**config.mk**
```make
export PLATFORM = asap7
export DESIGN_NAME = alu_pipe
export DESIGN_NICKNAME = d
export VERILOG_FILES = /design/src/rtl/alu_pipe.sv
export SDC_FILE = /design/constraint.sdc
export NUM_CORES = 1
export LEC_CHECK = 0
export BUFFER_PORTS_ARGS = -buffer_cell BUFx2_ASAP7_75t_R
export CAP_MARGIN = 30
export CORE_AREA = 1 1 13.8 9
export CORNER = BC
export DETAILED_ROUTE_END_ITERATION = 10
export DIE_AREA = 0 0 14.8 10
export PLACE_DENSITY = 0.93
export RECOVER_POWER = 25
export REMOVE_ABC_BUFFERS = 1
export SYNTH_ARGS = -nofsm -noshare
export SYNTH_HDL_FRONTEND = slang
export SYNTH_SLANG_ARGS = --single-unit
```
**constraint.sdc**
```tcl
# times in ps, capacitances in fF
create_clock -name clk -period 985 [get_ports clk]
set_input_delay 246.25 -clock clk [delete_from_list [all_inputs] [get_ports clk]]
set_output_delay 246.25 -clock clk [all_outputs]
set_load 1 [all_outputs]
```
**src/rtl/alu_pipe.sv**
```systemverilog
// rtl/alu_pipe.sv - two-stage pipelined ALU with valid/ready handshake and saturating op counter
module alu_pipe #(
   parameter int WIDTH = 8,
   parameter int CNT_W = 16
) (
   input  logic             clk,
   input  logic             reset,
   input  logic             in_valid,
   output logic             in_ready,
   input  logic [2:0]       op,
   input  logic [WIDTH-1:0] a,
   input  logic [WIDTH-1:0] b,
   output logic             out_valid,
   input  logic             out_ready,
   output logic [WIDTH-1:0] result,
   output logic             zero,
   output logic             carry,
   output logic [CNT_W-1:0] ops_done
);
   localparam int SH_W = $clog2(WIDTH);

   typedef enum logic [2:0] {
      OP_ADDU = 3'd0,
      OP_SUBU = 3'd1,
      OP_AND  = 3'd2,
      OP_XOR  = 3'd3,
      OP_OR   = 3'd4,
      OP_SLL  = 3'd5,
      OP_SRL  = 3'd6,
      OP_SLT  = 3'd7
   } opCode;

   logic             s1Valid;
   logic [2:0]       s1Op;
   logic [WIDTH-1:0] s1A;
   logic [WIDTH-1:0] s1B;
   logic [WIDTH:0]   s1Sum;
   logic             s2Valid;
   logic             s2Adv;
   logic [WIDTH:0]   sumNext;
   logic [WIDTH-1:0] resNext;
   logic             carryNext;

   assign s2Adv     = !s2Valid || out_ready;
   assign in_ready  = !s1Valid || s2Adv;
   assign out_valid = s2Valid;

   // The extra MSB of the difference is the unsigned borrow (a < b).
   always_comb begin
      sumNext = {1'b0, a} + {1'b0, b};
      if (op == OP_SUBU) sumNext = {1'b0, a} - {1'b0, b};
   end

   always_comb begin
      resNext   = '0;
      carryNext = 1'b0;
      case (s1Op)
         OP_ADDU, OP_SUBU: begin
            resNext   = s1Sum[WIDTH-1:0];
            carryNext = s1Sum[WIDTH];
         end
         OP_AND:  resNext = s1A & s1B;
         OP_XOR:  resNext = s1A ^ s1B;
         OP_OR:   resNext = s1A | s1B;
         OP_SLL:  resNext = s1A << s1B[SH_W-1:0];
         OP_SRL:  resNext = s1A >> s1B[SH_W-1:0];
         OP_SLT:  resNext = {{(WIDTH-1){1'b0}}, ($signed(s1A) < $signed(s1B))};
         default: resNext = '0;
      endcase
   end

   always_ff @(posedge clk) begin
      if (reset) begin
         s1Valid  <= 1'b0;
         s1Op     <= '0;
         s1A      <= '0;
         s1B      <= '0;
         s1Sum    <= '0;
         s2Valid  <= 1'b0;
         result   <= '0;
         zero     <= 1'b0;
         carry    <= 1'b0;
         ops_done <= '0;
      end else begin
         if (in_ready) begin
            s1Valid <= in_valid;
            s1Op    <= op;
            s1A     <= a;
            s1B     <= b;
            s1Sum   <= sumNext;
         end
         if (s2Adv) begin
            s2Valid <= s1Valid;
            result  <= resNext;
            zero    <= (resNext == '0);
            carry   <= carryNext;
         end
         if (out_valid && out_ready && (ops_done != '1))
            ops_done <= ops_done + CNT_W'(1);
      end
   end
endmodule

```
## After elaboration in Yosys (flattened, before gate mapping)

Index checks and enable logic that the tools add are counted.

- Add/sub/neg operators: 3
- $lt $le $gt $ge: 1
- Equality and inequality tests: 9
- Shift-type cells: 2
- Multiplexer cells: 3
- Bitwise logic cells: 3
- Reductions and logical operators: 9

Operators with widths:

| cell | count |
|---|---|
| 8-bit one-hot mux with 7 select lines | 1 |
| 16-bit by 1-bit adder with 16-bit output, second input constant | 1 |
| 16-bit inequality test, second input constant | 1 |
| 3-bit equality test, second input constant | 4 |
| 8-bit by 8-bit adder with 9-bit output | 1 |
| 9-bit 2-to-1 mux | 1 |
| 8-bit by 8-bit subtractor with 9-bit output | 1 |
| 8-bit AND | 1 |
| 8-bit zero test | 1 |
| 8-bit < comparator | 1 |
| 8-bit OR | 1 |
| 8-bit by 3-bit << shifter with 8-bit output | 1 |
| 8-bit by 3-bit right shift with 8-bit output | 1 |
| 8-bit XOR | 1 |
| 3-bit by 1-bit equality test with 1-bit output, second input constant | 2 |
| 3-bit by 2-bit equality test with 1-bit output, second input constant | 2 |
| 3-bit zero test | 1 |
| 1-bit logical AND | 2 |
| 1-bit zero test | 2 |
| 1-bit logical OR | 2 |
| 2-bit OR reduction | 1 |
| 1-bit 2-to-1 mux | 1 |

- Flip-flop bits (word level): 56
- Output and inout bits: 28
- Word-level logic and storage cells: 40

## Logic depth before layout (Yosys ltp)

Gate-level depths: netlist of the first run.

- Depth in word-level cells: 4
- Gate-level depth with buffers: 13

## Worst setup path after synthesis of the first run

OpenSTA, ideal clock, no wires.

- Path type: input port to output port
- From: input port out_ready
- To: output port in_ready
- Data arrival time: 396.6 ps
- Required time: 738.8 ps
- Setup slack: 342.2 ps
- Stages: 7
- Cell sequence: BUFx2 -> OR2x2 -> BUFx2 -> NOR2x1 -> INVx1 -> BUFx2 -> BUFx2

- Cells in the longest elaborated chain, start to end: 2

Ends and longest elaborated chain:

| what | RTL line | RTL |
|---|---|---|
| start, declared | 14 | `input logic out_ready,` |
| 1-bit logical OR | 44 | `assign s2Adv = !s2Valid \|\| out_ready;` |
| 1-bit logical OR | 45 | `assign in_ready = !s1Valid \|\| s2Adv;` |
| end, declared | 9 | `output logic in_ready,` |

Every way passes these cells.

## Worst setup path in the final report of the first run

Ends and elaborated chain as after synthesis.

==> flow_summary.toml, run 1 <==
[timing]
relSlewSlack = 0.380
rsz0062_at_grt = "false"
setup_viol = 0
hold_slack_ps = 38.6
drv_slew = 0
fmax_mhz = 1430
final.setup_skew_ps = 3.83
worst_slew_pin_slew_ps = 198
finalHoldViolCount = 0
timing.final.crit_share = 0.708
fin_tns_setup_ps = 0
fin_crit_ps = 697

[logic_synthesis]
ys_types = 40
ys_ff_latch = 56
ys_seq_area_frac = 0.260
synthCells = 531
synth_area_sq_um = 62.8
syn_area_per_cell_sq_um = 0.118
synth_warnings = 1

[clocking]
cts_tree = "built"
root_buffer = "BUFx4"
clkLatencyLatePin_ps = 47
ctsHtreeMaxLevel = 2
cts_buffer_depth = 2
clock_sinks = 56
ctsResizeCount = 0
path_clk_slew_ps = 26
ctsHoldBuffers = 0
cts_setup_buffers = 0
numCtsBuffers = 5

[worst_setup_path]
cp_cell_sequence = "BUFx2 -> OR2x2 -> NOR2x1 -> INVx1 -> BUFx3 -> BUFx2"
path_buf_inv = 4
crit_type = "in -> out"
cp.arrival_ps = 451
cp_top_family = "buffers and inverters"
critPathRequiredTime_ps = 739
critPathMaxStageDelay_ps = 57
crit_top_cell = "BUFx2"
worst-path-max-fanout = 36
critPathLaunchType = "input pin"
cp-end-kind = "output port"
slowest_stage = "NOR2x1"

[drt]
wl_m4_microns = 234
drt_first_pass_iters = 4
wl_m3_microns = 588
drtIter0Drc = 172
vias = 4987
ant_nets = 0
drc = 0
wl_m2_microns = 462
wl_per_cell_microns = 2.15
via_per_inst = 8.20
drt_wl_total_microns = 1310

[floorplanning]
coreArea_sq_um = 99.8
ios = 51
fp.dieH_microns = 10
dieArea_sq_um = 148
start_util = 0.629
die_width_microns = 14.8
row_count = 29

[layout]
final_cell_mix = "INVx1 (65), DFFHQNx1 (56), OA211x2 (54), BUFx2 (50), NAND2x1 (40)"
diodes = 0
fillCellCount = 490
nets = 574
drive_gt1_frac = 0.400
layout-area-overhead-vs-synth_pct = 5.25
final_common_cell = "INVx1"

[grt]
grt_overflow_total = 0
grt_use_total = 0.110
grt_pass1_vias = 4339
grt_max_degree = 46
grt_pass1_wl_microns = 2100

[pwr]
clockPowerShare = 0.222
power_density_nw_per_um2 = 3310
p_leak_uw = 0.0424
combPwrFrac = 0.314
p_sw_frac = 0.334
share_seq_of_total_power = 0.464
vdd_drop_max_mv = 1.33
p_int_uw = 146
p_switching_uw = 73.1

[job]
maxCapViolCount = 0

[place]
dpl.hpwl_microns = 1010
gp_congestion = 0.620
port_buffers = 50

[status]
status = "finished, final reports clean"

[worst_hold_path]
hold_class = "reg -> reg"
-- routing by layer --
metal | track usage | share of wire
M6 | 0 | 0
M3 | 0.198 | 0.45
M5 | 0.0178 | 0.017
M2 | 0.268 | 0.35
M4 | 0.0506 | 0.18
M7 | 0 | 0
-- path summary, 6_finish.rpt --
| path | startpoint | end | slack (ps) | cells after the start |
|---|---|---|---|---|
| setup / recovery | out_ready | in_ready | 288 | 6 |
| hold reg to reg | s1Valid | out_valid | 39 | 1 |
| hold / removal | s1Valid | out_valid | 39 | 1 |
| setup reg to reg | s1B[0] | result[0] | 647 | 8 |
-- cell usage after synthesis (all sizes together) --
cell | n | area [sq um]
AND2 | 17 | 1.49
AND3 | 23 | 2.01
AND4 | 8 | 0.816
AND5 | 2 | 0.233
AO21 | 26 | 2.27
AO211 | 1 | 0.233
AO22 | 3 | 0.394
AO221 | 4 | 0.583
AO31 | 1 | 0.233
AO32 | 5 | 0.583
AOI21 | 5 | 0.583
AOI211 | 7 | 1.22
AOI221 | 3 | 0.612
BUF | 40 | 3.02
DFFHQN | 56 | 16.3
FA | 2 | 0.408
INV | 65 | 2.84
MAJ | 3 | 0.394
NAND2 | 40 | 3.50
NAND3 | 1 | 0.160
NOR2 | 16 | 1.40
NOR3 | 3 | 0.481
OA21 | 19 | 1.94
OA211 | 54 | 6.30
OA22 | 2 | 0.292
OA222 | 3 | 0.525
OA31 | 2 | 0.437
OA33 | 3 | 0.437
OAI21 | 8 | 0.933
OAI22 | 4 | 0.583
OR2 | 25 | 2.19
OR3 | 39 | 3.47
OR4 | 11 | 1.12
OR5 | 2 | 0.233
XNOR2 | 23 | 3.70
XOR2 | 5 | 0.802
-- power groups by stage --
stage	logic (uW)	clock network, uW	registers (uW)
2_1_floorplan	56.3	0	103
3_3_place_gp	67.1	0	104
3_5_place_dp	68.2	0	105
4_1_cts	68.3	48.6	101
5_1_grt	71.4	50.6	102
6_report	68.8	48.5	102
-- flip-flops by register name, summed over array words and instances, names as in the netlist, 3 cells and up --
signal    cells
s1B           8
s1A           8
ops_done     16
s1Op          3
s1Sum         9
result        8
-- cells by family after synthesis --
logic type / after synthesis / synth area share
AO/OA/AOI/OAI: 150 / 0.289
buffers and inverters: 105 / 0.0934
XOR/XNOR: 28 / 0.0718
AND/OR/NAND/NOR: 187 / 0.272
adder cells (fa/ha/maj): 5 / 0.0128
flip-flops: 56 / 0.260
-- layout make-up --
type                       instances  area [sq um]  area share
clock buffer                       5         0.510     0.00772
clock inverter                     3         0.379     0.00574
inverter                          65          2.84      0.0430
multi-input combinational        370          40.6       0.614
sequential                        56          16.3       0.247
tap                               58          1.69      0.0256
timing repair buffer              51          3.73      0.0565
-- per-stage QoR --
stage          instances  worst slack, ps   util  power [uW]  cell area (sq um)
3_5_place_dp         600              299  0.653         173               65.2
6_report             608              288  0.662         219               66.1
4_1_cts              608              295  0.662         218               66.1
2_1_floorplan        491              322      -         159               59.7
3_3_place_gp         600              302  0.653         172               65.2
5_1_grt              608              283  0.662         224               66.1
Note: power is estimated with default switching activity, not from simulation.
==> run 2: changes to the inputs <==
--- a/config.mk
+++ b/config.mk
@@ -5,13 +5,14 @@
 export SDC_FILE = /design/constraint.sdc
 export NUM_CORES = 1
 export LEC_CHECK = 0
+export ABC_AREA = 1
 export BUFFER_PORTS_ARGS = -buffer_cell BUFx2_ASAP7_75t_R
 export CAP_MARGIN = 30
-export CORE_AREA = 1 1 13.8 9
+export CORE_AREA = 1 1 15.4 9.9
 export CORNER = BC
 export DETAILED_ROUTE_END_ITERATION = 10
-export DIE_AREA = 0 0 14.8 10
-export PLACE_DENSITY = 0.93
+export DIE_AREA = 0 0 16.4 10.9
+export PLACE_DENSITY = 0.84
 export RECOVER_POWER = 25
 export REMOVE_ABC_BUFFERS = 1
 export SYNTH_ARGS = -nofsm -noshare
==> constraint.sdc (replaced) <==
# times in ps, capacitances in fF
create_clock -name clk -period 640 [get_ports clk]
set_input_delay 160 -clock clk [delete_from_list [all_inputs] [get_ports clk]]
set_output_delay 160 -clock clk [all_outputs]
set_load 1 [all_outputs]
==> run 2 against run 1 <==
  * Count of clock-buffer cells in the layout is 3 higher
  * Via count down 1.9%
  * Worst setup slack got worse by 140 ps
  * Synthesized cell count grew 9.6%
  * Clock power up 130%
  * Register-to-register slack got worse by 310 ps
  * Sequential cell count did not move
  * Sequential power up 47%
  * Combinational power grew 58%
  * Die area is 21% higher
  * Synthesized area increased by 5.1%
  * Critical path depth stayed put
==> flow_summary.toml, run 2 <==
[clocking]
cts_tree = "built"
cts_buffer_depth = 2
path_clk_slew_ps = 24
ctsHtreeMaxLevel = 2
clkLatencyLatePin_ps = 46
ctsHoldBuffers = 0
clock_sinks = 56
numCtsBuffers = 5
ctsResizeCount = 0
root_buffer = "BUFx4"
cts_setup_buffers = 0

[worst_setup_path]
critPathMaxStageDelay_ps = 54
cp.arrival_ps = 331
crit_type = "in -> out"
slowest_stage = "AND2x2"
crit_top_cell = "BUFx2"
critPathRequiredTime_ps = 480
cp_cell_sequence = "BUFx2 -> NOR2x1 -> AND2x2 -> INVx1 -> BUFx3 -> BUFx2"
cp_top_family = "buffers and inverters"
cp-end-kind = "output port"
critPathLaunchType = "input pin"
path_buf_inv = 4
worst-path-max-fanout = 32

[floorplanning]
coreArea_sq_um = 124
die_width_microns = 16.4
fp.dieH_microns = 10.9
start_util = 0.531
row_count = 32
dieArea_sq_um = 179
ios = 51

[timing]
relSlewSlack = 0.384
fin_ws_ps = 149
timing.final.crit_share = 0.767
worst_slew_pin_slew_ps = 197
finalHoldViolCount = 0
final.setup_skew_ps = 3.74
fmax_mhz = 2040
fin_crit_ps = 491
drv_slew = 0
fin_tns_setup_ps = 0
hold_slack_ps = 37.6
rsz0062_at_grt = "false"
setup_viol = 0

[place]
place_ws_ps = 150
port_buffers = 50
dp.cells = 670
gp_congestion = 0.592
dpl.hpwl_microns = 1050

[layout]
regMostFlops = "ops_done"
final_cell_mix = "INVx1 (86), NAND2x1 (69), OA21x2 (58), AOI21x1 (56), DFFHQNx1 (56)"
drive_gt1_frac = 0.283
final_common_cell = "INVx1"
fillCellCount = 658
nets = 638
layout-area-overhead-vs-synth_pct = 7.21
largest_reg_flops = 16
diodes = 0
top_regs = "ops_done: 16 flops, s1Sum: 9 flops"
final_cells = 678
post-route-util = 0.570

[drt]
wl_m3_microns = 561
vias = 4894
drt_wl_total_microns = 1280
wl_m4_microns = 158
ant_nets = 0
wl_per_cell_microns = 1.89
drtIter0Drc = 52
wl_m2_microns = 533
drc = 0
drt_first_pass_iters = 4
via_per_inst = 7.22

[pwr]
share_seq_of_total_power = 0.407
p_switching_uw = 115
p_sw_frac = 0.311
p_leak_uw = 0.0442
combPwrFrac = 0.295
power_density_nw_per_um2 = 5210
p_int_uw = 254
vdd_drop_max_mv = 1.47
clockPowerShare = 0.297

[logic_synthesis]
syn_area_per_cell_sq_um = 0.113
yosysMostFrequentCell = "INVx1"
yosys.area.top_type_share = 0.248
yosys.area.top_type = "DFFHQNx1"
ys_ff_latch = 56
ys_seq_area_frac = 0.248
synth_warnings = 1
async_reset_ff_frac = 0
synth_area_leaders = "DFFHQNx1 (25%), AOI21x1 (9.9%), NAND2x1 (9.2%)"
synthCells = 582
ys.flop_type = "DFFHQNx1"
synth_area_sq_um = 66.0
yosys-top-cells-count = "INVx1 (86), NAND2x1 (69), OA21x2 (58), AOI21x1 (56), DFFHQNx1 (56)"
ys_types = 34

[status]
status = "finished, final reports clean"

[worst_hold_path]
hold_class = "reg -> reg"

[grt]
grt_overflow_total = 0
grt_pass1_vias = 4526
grt_use_total = 0.0891
grt_max_degree = 33
grt_pass1_wl_microns = 2100

[job]
maxCapViolCount = 0
==> run 2: final timing paths <==
path                      from      endpoint  slack, ps  cells after the start
setup / recovery     out_ready      in_ready        149                      6
hold / removal    ops_done[15]  ops_done[15]         38                      1
setup reg to reg        s1B[1]          zero        340                     10
hold reg to reg   ops_done[15]  ops_done[15]         38                      1
==> run 2: final cells by class <==
cell class | count | area, sq um | area share
Tap cell | 64 | 1.87 | 0.0264
Timing Repair Buffer | 51 | 3.73 | 0.0528
Clock buffer | 8 | 1.50 | 0.0212
Sequential cell | 56 | 16.3 | 0.231
Multi-Input combinational cell | 410 | 43.3 | 0.613
Inverter | 89 | 3.94 | 0.0557
==> run 2: worst reg2reg max path: stages, from the launching register on <==
cell and delay [ps]:
DFFHQNx1 78, INVx1 78, AND3x1 36, AO21x1 22, NAND2x1 12, NAND2x1 8, OAI21x1 16, NAND2x1 10
AOI21x1 11, NAND2x1 8, AOI21x1 9
==> run 2: power groups by stage <==
| stage | Sequential, uW | Clock [uW] | Combinational, uW |
|---|---|---|---|
| final | 150 | 110 | 109 |
| after global routing | 151 | 113 | 114 |
| after CTS | 150 | 110 | 109 |
| after detailed placement | 155 | 0 | 109 |
| after global placement | 155 | 0 | 107 |
| after floorplan | 154 | 0 | 90.2 |
==> run 2: cell families (layout without fill, tap and decap cells) <==
family | Yosys count | count (layout) | synth area share
compound gates | 193 | 193 | 0.315
xor+xnor | 20 | 20 | 0.0489
fa+ha+maj | 4 | 4 | 0.0102
buf+inv | 116 | 148 | 0.0944
flops | 56 | 56 | 0.248
simple gates | 193 | 193 | 0.284
==> run 2: metal layers <==
metal  vias up  part of all wire  track usage
M1        1934                 -            -
M2        2625              0.42        0.233
M3         292              0.44        0.158
M4          39              0.12       0.0269
M5           4             0.022       0.0179
M6           0            0.0016            0
M7           -                 0            0
==> run 2: through the flow <==
step	area (sq um)	total power, uW
finish	70.7	369
global route	70.7	378
CTS	70.8	369
global placement	69.3	262
detailed placement	69.3	264
floorplan	63.7	244
